### src/rtl/bus_dma_arbiter.sv
// Bus ownership arbiter for the CPU and two NPR DMA channels. It has a registered grant FSM and steers the owner's request onto the bus.
// Define ARB_BURST_LIMIT_EN to preempt a DMA owner after BURST_MAX cycles when another master is waiting.
module bus_dma_arbiter #(
  parameter int AW        = 22,
  parameter int DW        = 16,
  parameter int BURST_MAX = 16
) (
  input  logic          clk,
  input  logic          reset,
  input  logic          dma_enable,
  input  logic          cpu_req,
  input  logic [AW-1:0] cpu_addr,
  input  logic          cpu_rd,
  input  logic          cpu_wr,
  input  logic          cpu_byte_op,
  input  logic [DW-1:0] cpu_data,
  output logic          cpu_gnt,
  input  logic          dma0_req,
  input  logic [AW-1:0] dma0_addr,
  input  logic          dma0_rd,
  input  logic          dma0_wr,
  input  logic          dma0_byte_op,
  input  logic [DW-1:0] dma0_data,
  output logic          dma0_gnt,
  input  logic          dma1_req,
  input  logic [AW-1:0] dma1_addr,
  input  logic          dma1_rd,
  input  logic          dma1_wr,
  input  logic          dma1_byte_op,
  input  logic [DW-1:0] dma1_data,
  output logic          dma1_gnt,
  output logic [AW-1:0] bus_addr,
  output logic          bus_rd,
  output logic          bus_wr,
  output logic          bus_byte_op,
  output logic [DW-1:0] bus_data_in,
  output logic [1:0]    grant_state
);

  typedef enum logic [1:0] {
    ST_IDLE = 2'b00,
    ST_CPU  = 2'b01,
    ST_DMA0 = 2'b10,
    ST_DMA1 = 2'b11
  } state_t;

  state_t state_r, state_next_s;
  logic   rr_r;  // 0: DMA0 wins a tie, 1: DMA1 wins a tie
  logic   dma0_eff_s, dma1_eff_s;
  logic   dma0_cand_s, dma1_cand_s;
  logic   dma0_preempt_s, dma1_preempt_s;

  assign dma0_eff_s = dma0_req & dma_enable;
  assign dma1_eff_s = dma1_req & dma_enable;

`ifdef ARB_BURST_LIMIT_EN
  localparam int            CW         = $clog2(BURST_MAX + 1);
  localparam logic [CW-1:0] BURST_LAST = CW'(BURST_MAX - 1);
  localparam logic [CW-1:0] BURST_TOP  = CW'(BURST_MAX);

  logic [CW-1:0] burst_cnt_r;
  logic [1:0]    excl_r;  // channel preempted last; barred from the next decision
  logic          burst_hit_s;

  // The current cycle counts as an owned cycle, so compare against BURST_MAX-1.
  assign burst_hit_s    = (burst_cnt_r >= BURST_LAST);
  assign dma0_preempt_s = burst_hit_s & (dma1_eff_s | cpu_req) & ~dma0_rd & ~dma0_wr;
  assign dma1_preempt_s = burst_hit_s & (dma0_eff_s | cpu_req) & ~dma1_rd & ~dma1_wr;
  assign dma0_cand_s    = dma0_eff_s & ~excl_r[0];
  assign dma1_cand_s    = dma1_eff_s & ~excl_r[1];

  // Burst counter and one-shot exclusion of a preempted channel
  always_ff @(posedge clk or negedge reset) begin
    if (!reset) begin
      burst_cnt_r <= {CW{1'b0}};
      excl_r      <= 2'b00;
    end else begin
      if (state_next_s == ST_IDLE) begin
        burst_cnt_r <= {CW{1'b0}};
      end else if ((state_r == ST_DMA0 || state_r == ST_DMA1) && burst_cnt_r != BURST_TOP) begin
        burst_cnt_r <= burst_cnt_r + {{(CW-1){1'b0}}, 1'b1};
      end else begin
        burst_cnt_r <= burst_cnt_r;
      end
      if (state_r == ST_DMA0 && dma0_preempt_s) begin
        excl_r <= 2'b01;
      end else if (state_r == ST_DMA1 && dma1_preempt_s) begin
        excl_r <= 2'b10;
      end else if (state_r == ST_IDLE) begin
        excl_r <= 2'b00;
      end else begin
        excl_r <= excl_r;
      end
    end
  end
`else
  localparam int burst_max_unused = BURST_MAX;

  assign dma0_preempt_s = 1'b0;
  assign dma1_preempt_s = 1'b0;
  assign dma0_cand_s    = dma0_eff_s;
  assign dma1_cand_s    = dma1_eff_s;
`endif

  // Next-state selection: DMA over CPU, and an owner is never dropped mid-strobe
  always_comb begin
    state_next_s = state_r;
    case (state_r)
      ST_IDLE: begin
        if (dma0_cand_s & dma1_cand_s) begin
          state_next_s = rr_r ? ST_DMA1 : ST_DMA0;
        end else if (dma0_cand_s) begin
          state_next_s = ST_DMA0;
        end else if (dma1_cand_s) begin
          state_next_s = ST_DMA1;
        end else if (cpu_req) begin
          state_next_s = ST_CPU;
        end else begin
          state_next_s = ST_IDLE;
        end
      end
      ST_CPU: begin
        if (~cpu_req & ~cpu_rd & ~cpu_wr) state_next_s = ST_IDLE;
        else                              state_next_s = ST_CPU;
      end
      ST_DMA0: begin
        if ((~dma0_eff_s & ~dma0_rd & ~dma0_wr) | dma0_preempt_s) state_next_s = ST_IDLE;
        else                                                      state_next_s = ST_DMA0;
      end
      ST_DMA1: begin
        if ((~dma1_eff_s & ~dma1_rd & ~dma1_wr) | dma1_preempt_s) state_next_s = ST_IDLE;
        else                                                      state_next_s = ST_DMA1;
      end
      default: state_next_s = ST_IDLE;
    endcase
  end

  // Grant state register and round-robin pointer
  always_ff @(posedge clk or negedge reset) begin
    if (!reset) begin
      state_r <= ST_IDLE;
      rr_r    <= 1'b0;
    end else begin
      state_r <= state_next_s;
      if (state_r == ST_DMA0 && state_next_s != ST_DMA0) begin
        rr_r <= 1'b1;
      end else if (state_r == ST_DMA1 && state_next_s != ST_DMA1) begin
        rr_r <= 1'b0;
      end else begin
        rr_r <= rr_r;
      end
    end
  end

  // Steer only the current owner's request onto the bus
  always_comb begin
    bus_addr    = {AW{1'b0}};
    bus_rd      = 1'b0;
    bus_wr      = 1'b0;
    bus_byte_op = 1'b0;
    bus_data_in = {DW{1'b0}};
    case (state_r)
      ST_CPU: begin
        bus_addr    = cpu_addr;
        bus_rd      = cpu_rd;
        bus_wr      = cpu_wr;
        bus_byte_op = cpu_byte_op;
        bus_data_in = cpu_data;
      end
      ST_DMA0: begin
        bus_addr    = dma0_addr;
        bus_rd      = dma0_rd;
        bus_wr      = dma0_wr;
        bus_byte_op = dma0_byte_op;
        bus_data_in = dma0_data;
      end
      ST_DMA1: begin
        bus_addr    = dma1_addr;
        bus_rd      = dma1_rd;
        bus_wr      = dma1_wr;
        bus_byte_op = dma1_byte_op;
        bus_data_in = dma1_data;
      end
      default: begin
        bus_addr    = {AW{1'b0}};
        bus_rd      = 1'b0;
        bus_wr      = 1'b0;
        bus_byte_op = 1'b0;
        bus_data_in = {DW{1'b0}};
      end
    endcase
  end

  assign cpu_gnt     = (state_r == ST_CPU);
  assign dma0_gnt    = (state_r == ST_DMA0);
  assign dma1_gnt    = (state_r == ST_DMA1);
  assign grant_state = state_r;

endmodule

### config.mk
export PLATFORM = asap7
export DESIGN_NAME = bus_dma_arbiter
export DESIGN_NICKNAME = d
export VERILOG_FILES = /design/src/rtl/bus_dma_arbiter.sv
export SDC_FILE = /design/constraint.sdc
export NUM_CORES = 1
export LEC_CHECK = 0
export BUFFER_PORTS_ARGS = -buffer_cell BUFx3_ASAP7_75t_R
export CAP_MARGIN = 20
export CORE_MARGIN = 1
export CORE_UTILIZATION = 37
export CORNER = BC
export DETAILED_ROUTE_END_ITERATION = 7
export GPL_TIMING_DRIVEN = 0
export PLACE_DENSITY = 0.81
export RECOVER_POWER = 50
export SLEW_MARGIN = 20
export SYNTH_ARGS = -nofsm -noshare
export SYNTH_HDL_FRONTEND = slang
export SYNTH_SLANG_ARGS = --single-unit
### constraint.sdc
# times in ps, capacitances in fF
create_clock -name clk -period 200 [get_ports clk]
set_input_delay 20 -clock clk [delete_from_list [all_inputs] [get_ports clk]]
set_output_delay 20 -clock clk [all_outputs]
set_load 1 [all_outputs]
# After elaboration in Yosys (flattened, before gate mapping)
# Cells that the tools add are included.
# totals
ff_bits,3
word_cells,45
output_inout_bits,46
# classes
n_eq_ne,5
reduce_logical,4
mux,16
bitwise_logic,18
# ops
op,count
$pmux 22 s3,1
$pmux 16 s3,1
$mux 2,5
$and 1x1->1,9
$not 1->1,9
$pmux 1 s3,3
$pmux 2 s4,1
$mux 1,5
$eq 2x2->1 const B,2
$ne 2x2->1 const B,2
$eq 2x1->1 const B,1
$logic_and 1x1->1,2
$logic_not 2->1,1
$reduce_bool 2->1,1

# Longest topological paths before layout
# Gate-level depths: netlist of run 1.
# logic_depth
depth_word,10
ltp_mapped,5
ltp_nobuf,5

# Least setup slack after synthesis of run 1
# No wires, ideal clock.
# synth_path
path_type,register to output
startpoint,register state_r[1] (netlist: grant_state[1])
endpoint,output port bus_addr[13]
t_required_ps,180.0
setup_slack_ps,47.5
path_buffers,2
arrival_time_ps,132.5
stages_incl_launch_ff,6
path_cell_list,DFFASRHQNx1 -> BUFx4f -> BUFx3 -> AND2x2 -> AO21x1 -> AO21x1
# synth_via
elab_chain_len,2
word_cells_on_any_way,4
cone_classes,eq/ne (3); mux (1)
# synth_lines
element,line,text
"start, declared",47,"state_t state_r, state_next_s;"
"start signal, assigned",144,state_r <= state_next_s;
$eq 2x2->1 or $eq 2x1->1 (tied branches),162,case (state_r)
$pmux 22 s3 (*),162,
"end, declared",32,"output logic [AW-1:0] bus_addr,"
# Mark *: on every way between the ends. The rest lies on a longest branch, timed or not.

# Worst setup path after layout of run 1
# layout_path
startpoint,register state_r[1] (netlist: grant_state[1])
endpoint,output port bus_data_in[4]
# layout_via
elab_chain_len,2
word_cells_on_any_way,4
cone_classes,eq/ne (3); mux (1)
# layout_lines
element,line,text
$eq 2x2->1 or $eq 2x1->1 (tied branches),162,
$pmux 16 s3 (*),162,
"end, declared",36,"output logic [DW-1:0] bus_data_in,"
# Marks and branches as above.

==> results of run 1 <==
[cell usage after synthesis (all sizes together)]
master / n / area share (%)
AO21: 86 / 38
AND2: 43 / 19
AND3: 42 / 19
BUF: 23 / 9.2
INV: 4 / 1.1
DFFASRHQN: 3 / 5.8
OA21: 2 / 1.0
OR3: 2 / 0.89
AO221: 1 / 0.82
AO22: 1 / 0.67
AOI211: 1 / 0.89
AOI21: 1 / 0.59
NAND2: 1 / 0.45
NAND3: 1 / 0.82
NOR2: 1 / 0.45
OR2: 1 / 0.45
TIEHI: 1 / 0.22
[cell type report]
type | count | area (µm²)
multi-input cells | 183 | 16.4
repair buffers | 180 | 15.7
fillers | 336 | 13.3
plain buffers | 23 | 2.13
well taps | 52 | 1.52
flip-flops and latches | 3 | 1.14
clock buffers | 4 | 0.292
inverters | 4 | 0.219
tie cells | 3 | 0.131
[layer usage]
metal / GRT usage, % / vias up / wire length [µm]
M2: 21.0 / 1297 / 244
M3: 19.3 / 240 / 328
M5: 8.09 / 0 / 103
M1: - / 1123 / -
M6: 0 / 0 / 0
M7: 0 / - / 0
M4: 7.70 / 91 / 140
[per-stage QoR]
step,cells,total power (W),utilization [%]
after global placement,442,0.00135,71.7
final,452,0.00144,73.9
after detailed placement,442,0.00136,71.7
after CTS,448,0.00140,72.6
after floorplan,216,0.000893,-
after global routing,452,0.00150,73.9
[timing repair]
| action | in CTS | in global routing |
|---|---|---|
| setup buffers | 0 | 3 |
| setup endpoints to repair | 5 | 38 |
| hold buffers | 2 | 0 |
| gates resized for setup | 1 | 13 |
| endpoints found under the hold margin | 3 | 0 |
| gates cloned | 0 | 1 |
[sequential cells by signal, indices dropped and copies added (netlist names)]
name / flops
rr_r: 1
grant_state: 2
[worst paths after layout]
path,from,to,slack (ps),cells past startpoint
worst max-delay path,grant_state[1],bus_data_in[4],3,6
min in group clk,cpu_req,grant_state[0],27,3
worst min register to register,rr_r,rr_r,59,2
max in group asynchronous,reset,rr_r,177,3
worst max register to register,grant_state[1],rr_r,28,6
worst min-delay path,reset,grant_state[1],11,3
[power by group through the flow]
stage / Sequential, W / Clock [W] / Combinational (W)
floorplan: 0.0000536 / 0 / 0.000840
finish: 0.0000555 / 0.0000375 / 0.00135
global route: 0.0000563 / 0.0000392 / 0.00140
detailed placement: 0.0000552 / 0 / 0.00131
global placement: 0.0000552 / 0 / 0.00130
CTS: 0.0000549 / 0.0000377 / 0.00131
[cell families after synthesis]
group | count (synthesis)
AO/OA/AOI/OAI | 92
other | 1
flip-flops | 3
AND/OR/NAND/NOR | 91
buffers and inverters | 27
[cell usage in the layout (no fill, tap or decap), drive strengths merged, types with 2 or more instances in the layout]
cell type  Yosys  layout
AO21          86      86
INV            4       4
OA21           2       2
AND2          43      43
TIEHI          1       3
BUF           23     207
OR3            2       2
AND3          42      42
DFFASRHQN      3       3
[critical path: stages, from the launching register on]
cell and delay (ps):
DFFASRHQNx1 50, BUFx6f 21, BUFx3 19, AND2x2 17, AO21x1 15, AO21x1 15
BUFx3 13
==> summary by stage, run 1 <==
Placement
Buffers placed on the I/O ports in this run total 174. The global placement routability congestion is 0.543. The wire-length estimate of the detail-placed layout is 709 µm.

The placed instance area is 36.4 µm². The setup slack at placement is 26.9 ps.

Power and ir drop
In this run the static leakage power is 26.0 nW. Net switching is 40.5% of the power. Of the total power, combinational logic draws 93.6%.

The analysis attributes to net switching a power of 0.000583 W. Power spread over the standard cell area amounts to 38400 nW/µm². The clock power share is 2.6%. The internal power summed over all cells is 0.000858 W. The worst supply voltage drop on vdd is 9.39 mV. The sequential cell fraction of total power is 3.9%.

STA
At the pin with the least slew margin, the transition time is 33.8 ps. The achievable clock frequency is 5.09 GHz. The final critical-path setup slack is 3.38 ps. The clock arrives with 0.862 ps of skew. The worst slew margin relative to its limit is 89.4%. The hold violation total from the final report is 0. The count of final max-slew check failures is 0. Setup repair after global routing could not meet its margin everywhere. The final-layout worst hold slack is 11.5 ps.

The total negative slack for setup checks is 0 ps. The time the final worst path needs with I/O delays and setup is 197 ps. The ratio of final minimum period to clock period is 98.3%.

Setup violations remaining at the end of the flow were counted as 0.

Floorplanning
Measured along the x axis, the die boundary spans 9.28 µm. The core region is 50.8 µm². Pin placement for this block handled 175 I/O pins. The area of the die is 86.1 µm². In this run the core area contains 26 standard-cell rows. The floorplan step set the die height to 9.28 µm. The initial standard-cell utilization of the core is 38.6%.

CTS
CTS saw 3 sinks. The clock passes through at most 2 buffers. The insertion delay of the later-clocked pin in the worst-skew pair is 25 ps.

The buffer type at the clock tree root is BUFx2. The CTS tree is done. In this run, CTS created clock tree buffers numbering 3.

Clock-pin slew was measured on the worst setup and hold paths at 7 ps. CTS built an H-tree with a depth of 1.

Routing
The violation count after the first detailed-route iteration is 30. The routed wire length is 816 µm. The first TritonRoute pass finished after 4 iterations.

Dividing the detail-routed wire length by the instance count gives 1.81 µm. The post-detailed-route via-to-cell ratio is 6.09. After detailed routing, the number of remaining DRC violations is 0.

The routed via count is 2751. The count of nets left with antenna violations once routing finished came out at 0.

Cells and area
The area growth from synthesis to layout is 91.3%. The total number of nets in the final design is 530. The share of cells above drive strength 1 is 64.3%.

The number of antenna diodes in the final layout is 0. The final cell area excluding filler cells is 37.5 µm².

Flow run
Across the run, the number of max-cap violations was 0.

Outcome
The run finished with clean final reports.

Synth
The number of library cell types mapped by synthesis is 21. Summing the sequential cell areas from Yosys gives 5.80% of the chip area. The mapped netlist covers 19.6 µm². The area share of and/or/nand/nor cells after synthesis is 41.3%. The post-synthesis register bit count is 3. Summing the areas of all fa, ha and maj instances in the mapped netlist gives 0% of the synthesized area. The number of cells produced by synthesis is 214.

The average footprint of a synthesized cell is 0.0916 µm². The complex-gate fraction of the synthesized area is 42.4%. Summing the areas of all xor and xnor instances in the mapped netlist gives 0% of the synthesized area. After synthesis, the largest family of logic cells by area is compound AO/OA/AOI/OAI gates.

For this run, the number of Yosys warnings is 1.

GRT
Across every metal layer, demand over resource in global routing totals 11.3%. Entering global routing, the biggest net connects 11 pins. The via count of the first global-routing pass was 2824.

The overflow left after global routing is 0. The first global-routing pass estimated 1280 µm of wire.

Setup path
The worst setup path is captured at an output port. Data on the critical path arrives at its endpoint at 177 ps. The required time of the critical path is 180 ps. The maximum fanout along the worst path is 10. The startpoint type of the worst setup path is a flop. The type of the setup path with the least slack is reg -> out.

Hold path
The classification of the worst-slack hold path is in -> async.
Power figures use the tool's default switching activity.
==> run 2, diff against run 1 <==
--- a/config.mk
+++ b/config.mk
@@ -14,6 +14,7 @@
 export GPL_TIMING_DRIVEN = 0
 export PLACE_DENSITY = 0.81
 export RECOVER_POWER = 50
+export SETUP_SLACK_MARGIN = 5.0
 export SLEW_MARGIN = 20
 export SYNTH_ARGS = -nofsm -noshare
 export SYNTH_HDL_FRONTEND = slang
==> run 2 against run 1 <==
  * Clock skew hardly changed
  * Power is 1.9% higher
  * First-iteration DRC count is 37% higher
  * Clock power hardly changed
  * Critical path depth stayed put
  * Via count is 0.25% lower
  * Global-route usage hardly changed
  * Sequential power hardly changed
  * Sequential share of layout area hardly changed
  * Critical endpoint is now bus_rd
  * Highest routed layer unchanged
==> summary by stage, run 2 (synthesized netlist as in run 1, its figures left out) <==
Cells and area
The number of antenna diodes in the final layout is 0. Relative to the synthesized area, the layout overhead comes to 92.7%. Counting the fill cells in the layout gives 336. Cells with a size suffix above 1 make up 64.3% of the layout. The number of flip-flops in the largest register is 2.

In the final layout, the multi-input gates occupy 16.4 µm². The total number of nets in the final design is 530. The library cell used most frequently in the layout, excluding fill and tap cells, is BUFx3. Across the whole layout, storage elements account for 1.14 µm². In the layout the commonest cells are 181 x BUFx3, 86 x AO21x1, 42 x AND2x2, 42 x AND3x1, 15 x BUFx2.

Routing
In this run the remaining antenna-violating nets after routing total 0. The pre-antenna-repair detailed-routing pass consisted of 4 iterations. In the routed design, unresolved DRC markers number 0. Summed over all nets, wire length on M3 after detailed routing comes to 328 µm.

The M2 routed wirelength after detailed routing is 248 µm. Summed over all nets, wire length on M4 after detailed routing comes to 137 µm. After detailed routing, the average wire length per cell comes to 1.81 µm.

The final route contains 2744 vias. Wires add up to 818 µm. The post-detailed-route via-to-cell ratio is 6.07. The violation count after the first detailed-route iteration is 41.

Floorplanning
Once the floorplan was initialized, standard cells occupied 38.6% of the core. The count of boundary I/O pins is 175. In this run the standard cell core region covers 50.8 µm². The die width is 9.28 µm. The number of cell rows is 26. The die covers 86.1 µm². Measured along the y axis, the die boundary spans 9.28 µm.

STA
The count of final max-slew check failures is 0. In the finished design, the share of the clock period the worst path needs comes to 96.7%. The time the final worst path needs with I/O delays and setup is 193 ps. The slew of the pin with the lowest slew margin is 33.9 ps. Setup repair after global routing could not meet its margin everywhere. The worst slew margin relative to its limit is 89.4%. The post-route clock skew is 0.859 ps. The number of setup violations in the final report is 0.

Setup total negative slack on the finished layout was measured at 0 ps. Across all hold checks on the routed design, the worst slack comes to 11.7 ps. The hold violation total from the final report was 0. Static timing analysis puts the maximum clock frequency at 5.17 GHz.

CTS
Clock-pin slew was measured on the worst setup and hold paths at 7 ps. The H-tree depth is 1. No sink is reached through more buffers than the 2 on the longest clock path. The clock net in this run drives a total of 3 sinks. Counting the buffers created by CTS gives 3. The CTS tree is done. The tree is rooted in a BUFx2. For the worst-skew pair, the clock arrives at the later sink with an insertion delay of 25 ps.

Setup path
The critical path contains buffers and inverters numbering 3 combined. The required time of the critical path is 180 ps. The maximum fanout along the worst path is 6.

In this design, the stage delay of the slowest critical-path cell is 50 ps. The type of the setup path with the least slack is reg -> out. STA classifies the critical path endpoint as an output port. The slowest stage of the critical path is the DFFASRHQNx1 cell. At the worst endpoint, the arrival time is 173 ps. The cell that appears most often on the critical path is AO21x1. The dominant delay contributor by cell family on the critical path is buffers and inverters. Traced cell by cell, the critical path runs through BUFx6f, BUFx2, AND2x2, AO21x1, AO21x1, BUFx3. STA classifies the critical path startpoint as a flop.

Outcome
The run finished with clean final reports.

GRT
The overflow left after global routing is 0. Across every metal layer, demand over resource in global routing totals 11.3%. The wire length of the first global-routing pass is 1280 µm. The largest net degree at the start of global routing is 11. The via count of the first global-routing pass was 2838.

Power and ir drop
The worst supply voltage drop on vdd is 10.7 mV. Dividing total power by cell area gives a power density of 38900 nW/µm². The cell leakage power is 26.3 nW.

Placement
Routability-driven placement finished with a final weighted congestion of 0.543. Detailed placement finished with a half-perimeter wire length of 709 µm. The quantity of I/O buffers inserted on ports is 174.

Flow run
The count of max-cap constraint violations is 0.

Hold path
The path class of the tightest hold or removal check is in -> async.
[run 2: layout make-up]
class                   instances  share of cell area, %
plain buffers                  23                   6.37
repair buffers                180                   41.5
well taps                      52                   4.01
tie cells                       3                  0.347
multi-input cells             183                   43.4
inverters                       4                  0.579
clock buffers                   4                  0.772
flip-flops and latches          3                   3.01
[run 2: repair_timing]
action,4_1_cts,5_1_grt
hold buffers,2,0
pin swaps,0,0
gates resized for setup,12,13
endpoints found under the hold margin,3,0
setup buffers,2,2
setup endpoints to repair,38,38
[run 2: stage by stage]
step	worst slack, ps	cell area, µm²	total power (W)	utilization (%)	instances
floorplan	47.5	19.7	0.000893	-	216
global placement	27.5	36.4	0.00135	71.7	442
detailed placement	26.9	36.4	0.00136	71.7	442
CTS	4.46	37.3	0.00144	73.5	450
global route	0.824	37.8	0.00153	74.4	452
finish	6.62	37.8	0.00147	74.4	452
[run 2: path summary, 6_finish.rpt]
kind                                start              to  slack [ps]  depth (start not counted)
setup / recovery           grant_state[1]          bus_rd           7                          6
max in group asynchronous           reset            rr_r         177                          3
min in group clk                  cpu_req  grant_state[0]          26                          3
setup reg to reg           grant_state[1]            rr_r          26                          6
hold reg to reg                      rr_r            rr_r          59                          2
hold / removal                      reset  grant_state[1]          12                          3
[run 2: worst register-to-register path: cells and delay by family (launching register included)]
kind	cells	stage delay [ps]
flops	1	50
simple gates	1	15
buf+inv	2	40
compound gates	3	55
[run 2: where the power goes]
group	leakage, nW	internal, W	switching, W
Sequential	0.350	0.0000413	0.0000143
Clock	0.174	0.0000260	0.0000114
Combinational	25.8	0.000813	0.000563
Total	26.3	0.000881	0.000588
[run 2: layer usage]
layer  share of wire [%]  global-route usage [%]  vias to the layer above
M7                     0                       0                        -
M6                     0                       0                        0
M5                    13                    8.09                        0
M4                    17                    7.70                       91
M3                    40                    19.5                      223
M2                    30                    20.9                     1307
M1                     -                       -                     1123
==> run 3, diff against run 2 <==
--- a/config.mk
+++ b/config.mk
@@ -8,11 +8,11 @@
 export BUFFER_PORTS_ARGS = -buffer_cell BUFx3_ASAP7_75t_R
 export CAP_MARGIN = 20
 export CORE_MARGIN = 1
-export CORE_UTILIZATION = 37
+export CORE_UTILIZATION = 33
 export CORNER = BC
 export DETAILED_ROUTE_END_ITERATION = 7
 export GPL_TIMING_DRIVEN = 0
-export PLACE_DENSITY = 0.81
+export PLACE_DENSITY = 0.76
 export RECOVER_POWER = 50
 export SETUP_SLACK_MARGIN = 5.0
 export SLEW_MARGIN = 20
==> constraint.sdc (replaced) <==
# times in ps, capacitances in fF
create_clock -name clk -period 160 [get_ports clk]
set_input_delay 16 -clock clk [delete_from_list [all_inputs] [get_ports clk]]
set_output_delay 16 -clock clk [all_outputs]
set_load 1 [all_outputs]
==> run 3 against run 2 <==
  * The flow now finishes with violations (setup timing)
  * Wire length fell by 0.86%
  * Flip-flop and latch count did not move
  * Power rose by 31%
  * Sequential power rose by 20%
  * Die area rose by 9.4%
  * Register-to-register slack got worse by 35 ps
  * Utilization fell by 7.4 points
  * Non-clock buffer count rose by 2
  * Clock skew fell by 0.16 ps
  * Final area rose by 2.8%
==> summary by stage, run 3 (synthesized netlist as in run 1, its figures left out) <==
Floorplanning
In this run the core area contains 28 standard-cell rows. The die span in y is 9.71 µm. The initial standard-cell utilization of the core is 33.8%.

The count of boundary I/O pins is 175. The area inside the core boundary is 58.0 µm². The die is 9.71 µm wide.

The area of the die is 94.2 µm².

CTS
The insertion delay of the later-clocked pin in the worst-skew pair is 25 ps. TritonCTS built the clock tree. The buffer type at the clock tree root is BUFx2. The clock transition at the registers of the reported paths is 7 ps. The maximum number of buffers from clock root to sink is 2. CTS built an H-tree with a depth of 1. The number of clock buffers added by TritonCTS is 3. Counting every sink on the clock net gives 3.

Setup path
The combined buffer and inverter count along the critical path is 3. STA classifies the critical path endpoint as an output port. Walking the worst path, the cells encountered are BUFx6f, BUFx6f, AND2x2, AO21x1, AO21x1, BUFx3.

The number of cells on the worst reg-to-reg path is 6. The delay of the slowest cell on the worst path is 50 ps. The cell family contributing the most delay on the critical path is buffers and inverters. The type of the setup path with the least slack is reg -> out.

Along the worst path, the maximum fanout reaches 10. The required time of the critical path is 144 ps. For this design, the slowest cell found on the critical path is DFFASRHQNx1. Counting buffers and inverters, the worst setup path is 6 cells deep. The startpoint type of the worst setup path is a flop. Data on the critical path arrives at its endpoint at 173 ps.

Routing
The first detailed-routing pass ran for 2 iterations. The post-detailed-route via-to-cell ratio is 6.10. The final route contains 2795 vias.

The DRC violations left is 0. The count of nets left with antenna violations once routing finished came out at 0. The M2 routed wirelength after detailed routing is 283 µm. The routed design uses 323 µm of M3 wire.

The total M4 wirelength after detailed routing is 88 µm. The violation count after the first detailed-route iteration is 37. The routed design has 811 µm of wire. Dividing the detail-routed wire length by the instance count gives 1.77 µm.

Placement
At the placement stage, the worst setup path has a slack of -9.32 ps. At the end of routability-driven placement, the weighted congestion stood at 0.556. The placed instances occupy a cell area of 36.6 µm². Summed over all nets, the half-perimeter wirelength after detailed placement is 688 µm.

Input and output buffers added on the ports amount to 174.

STA
For the final database, setup skew stands at 0.696 ps. The achievable clock frequency is 5.30 GHz. The number of setup violations in the final report is 44. The ratio of final minimum period to clock period is 118%.

In the post-route analysis, the smallest setup slack over all paths is -28.8 ps. The hold violation total from the final report is 0. For the pin with the worst max-slew slack, the measured transition is 32.4 ps. The worst pin sits at a relative slew slack of 89.9%. Setup repair after global routing could not meet its margin everywhere. The worst path in the final design needs a cycle of 189 ps, including I/O delays and setup. The count of final max-slew check failures came to 0.

Cells and area
The register with the most flip-flops in the layout has 2 of them. The final cell area excluding filler cells is 38.8 µm². The share of cells above drive strength 1 is 64.9%.

The repair_antennas step left the layout with diodes totalling 0. The area growth from synthesis to layout is 98.1%. The total number of nets in the final design is 532. The top cell types in the final layout, fill and taps aside, are 180 x BUFx3, 86 x AO21x1, 42 x AND3x1. The most common cell after layout, fill and taps aside is BUFx3.

Power and ir drop
The cell leakage power is 27.4 nW. The power density relative to cell area is 49600 nW/µm². The completed layout was analyzed and its total power is 0.00193 W. The worst-case IR drop observed on VDD is 11.5 mV.

GRT
The overflow left after global routing is 0. Global routing consumed, over all layers together, 9.89% of the routing resources. The wire length of the first global-routing pass is 1250 µm. The M3 demand-to-capacity share in global routing is 16.4%. The global-route layer with the greatest usage is M2. The largest net degree at the start of global routing is 11. The M2 track utilization from global routing is 20.1%. For this run, global-route usage on M4 was measured as 3.92%. The via count of the first global-routing pass was 2746.

Outcome
The final reports fail on setup timing. The flow ran to the end, but the final reports show violations.

Hold path
The classification of the worst-slack hold path is in -> async.

Flow run
The tool flagged a number of max-cap violations equal to 0.
## run 3: cell count changes in the layout (fill, tap and decap cells not counted)
cell,before,now
AND2x4,1,2
BUFx2,15,14
NOR2x1,1,0
AO22x1,1,0
BUFx6f,6,13
BUFx12f,0,2
AO22x2,0,1
BUFx4f,5,0
NOR2x2,0,1
AND2x2,42,41
BUFx3,181,180
## run 3: final timing paths
kind | startpoint | to | slack, ps
max in group asynchronous | reset | grant_state[1] | 141
hold / removal | reset | rr_r | 7
min in group clk | cpu_req | grant_state[0] | 23
setup / recovery | grant_state[1] | bus_data_in[14] | -29
hold reg to reg | rr_r | rr_r | 59
setup reg to reg | grant_state[1] | rr_r | -9
## run 3: area by class of cell
class,count,area (µm²)
multi-input combinational,183,16.5
fill,400,19.1
tie,3,0.131
timing repair buffer,182,16.1
buffer,23,2.78
inverter,4,0.219
tap,56,1.63
clock buffer,4,0.292
sequential,3,1.14
## run 3: timing repair
item | 4_1_cts | 5_1_grt
setup buffers | 3 | 2
cloned | 0 | 1
hold buffers | 2 | 0
endpoints found under the hold margin | 3 | 0
endpoints found under the setup margin | 45 | 47
gates resized for setup | 35 | 7
pin swaps | 0 | 0
## run 3: worst register-to-register path, stage delays in order, from the launching register on
cell	delay, ps
DFFASRHQNx1	50
BUFx6f	22
BUFx3	17
AO21x1	15
AO22x2	20
NAND3x1	13
OA21x2	17
## run 3: per-stage QoR
stage                     hold slack [ps]  utilization (%)  std cells  setup TNS, ps
final                                7.48             67.0        458          -1107
after global routing                 7.25             67.0        458          -1319
after CTS                            6.14             66.0        455          -1070
after detailed placement             9.08             63.1        446           -297
after global placement               8.96             63.1        446           -289
after floorplan                    -0.903                -        216              0
## run 3: routing by layer
metal / up-vias / part of all wire (%)
M1: 1127 / -
M2: 1317 / 35
M3: 240 / 40
M4: 107 / 11
M5: 2 / 14
M6: 2 / 0
M7: - / 0
## run 3: report_power, final
part | internal (W) | total, W | switching, W
registers | 0.0000516 | 0.0000667 | 0.0000152
logic | 0.00109 | 0.00181 | 0.000721
clock network | 0.0000326 | 0.0000464 | 0.0000138
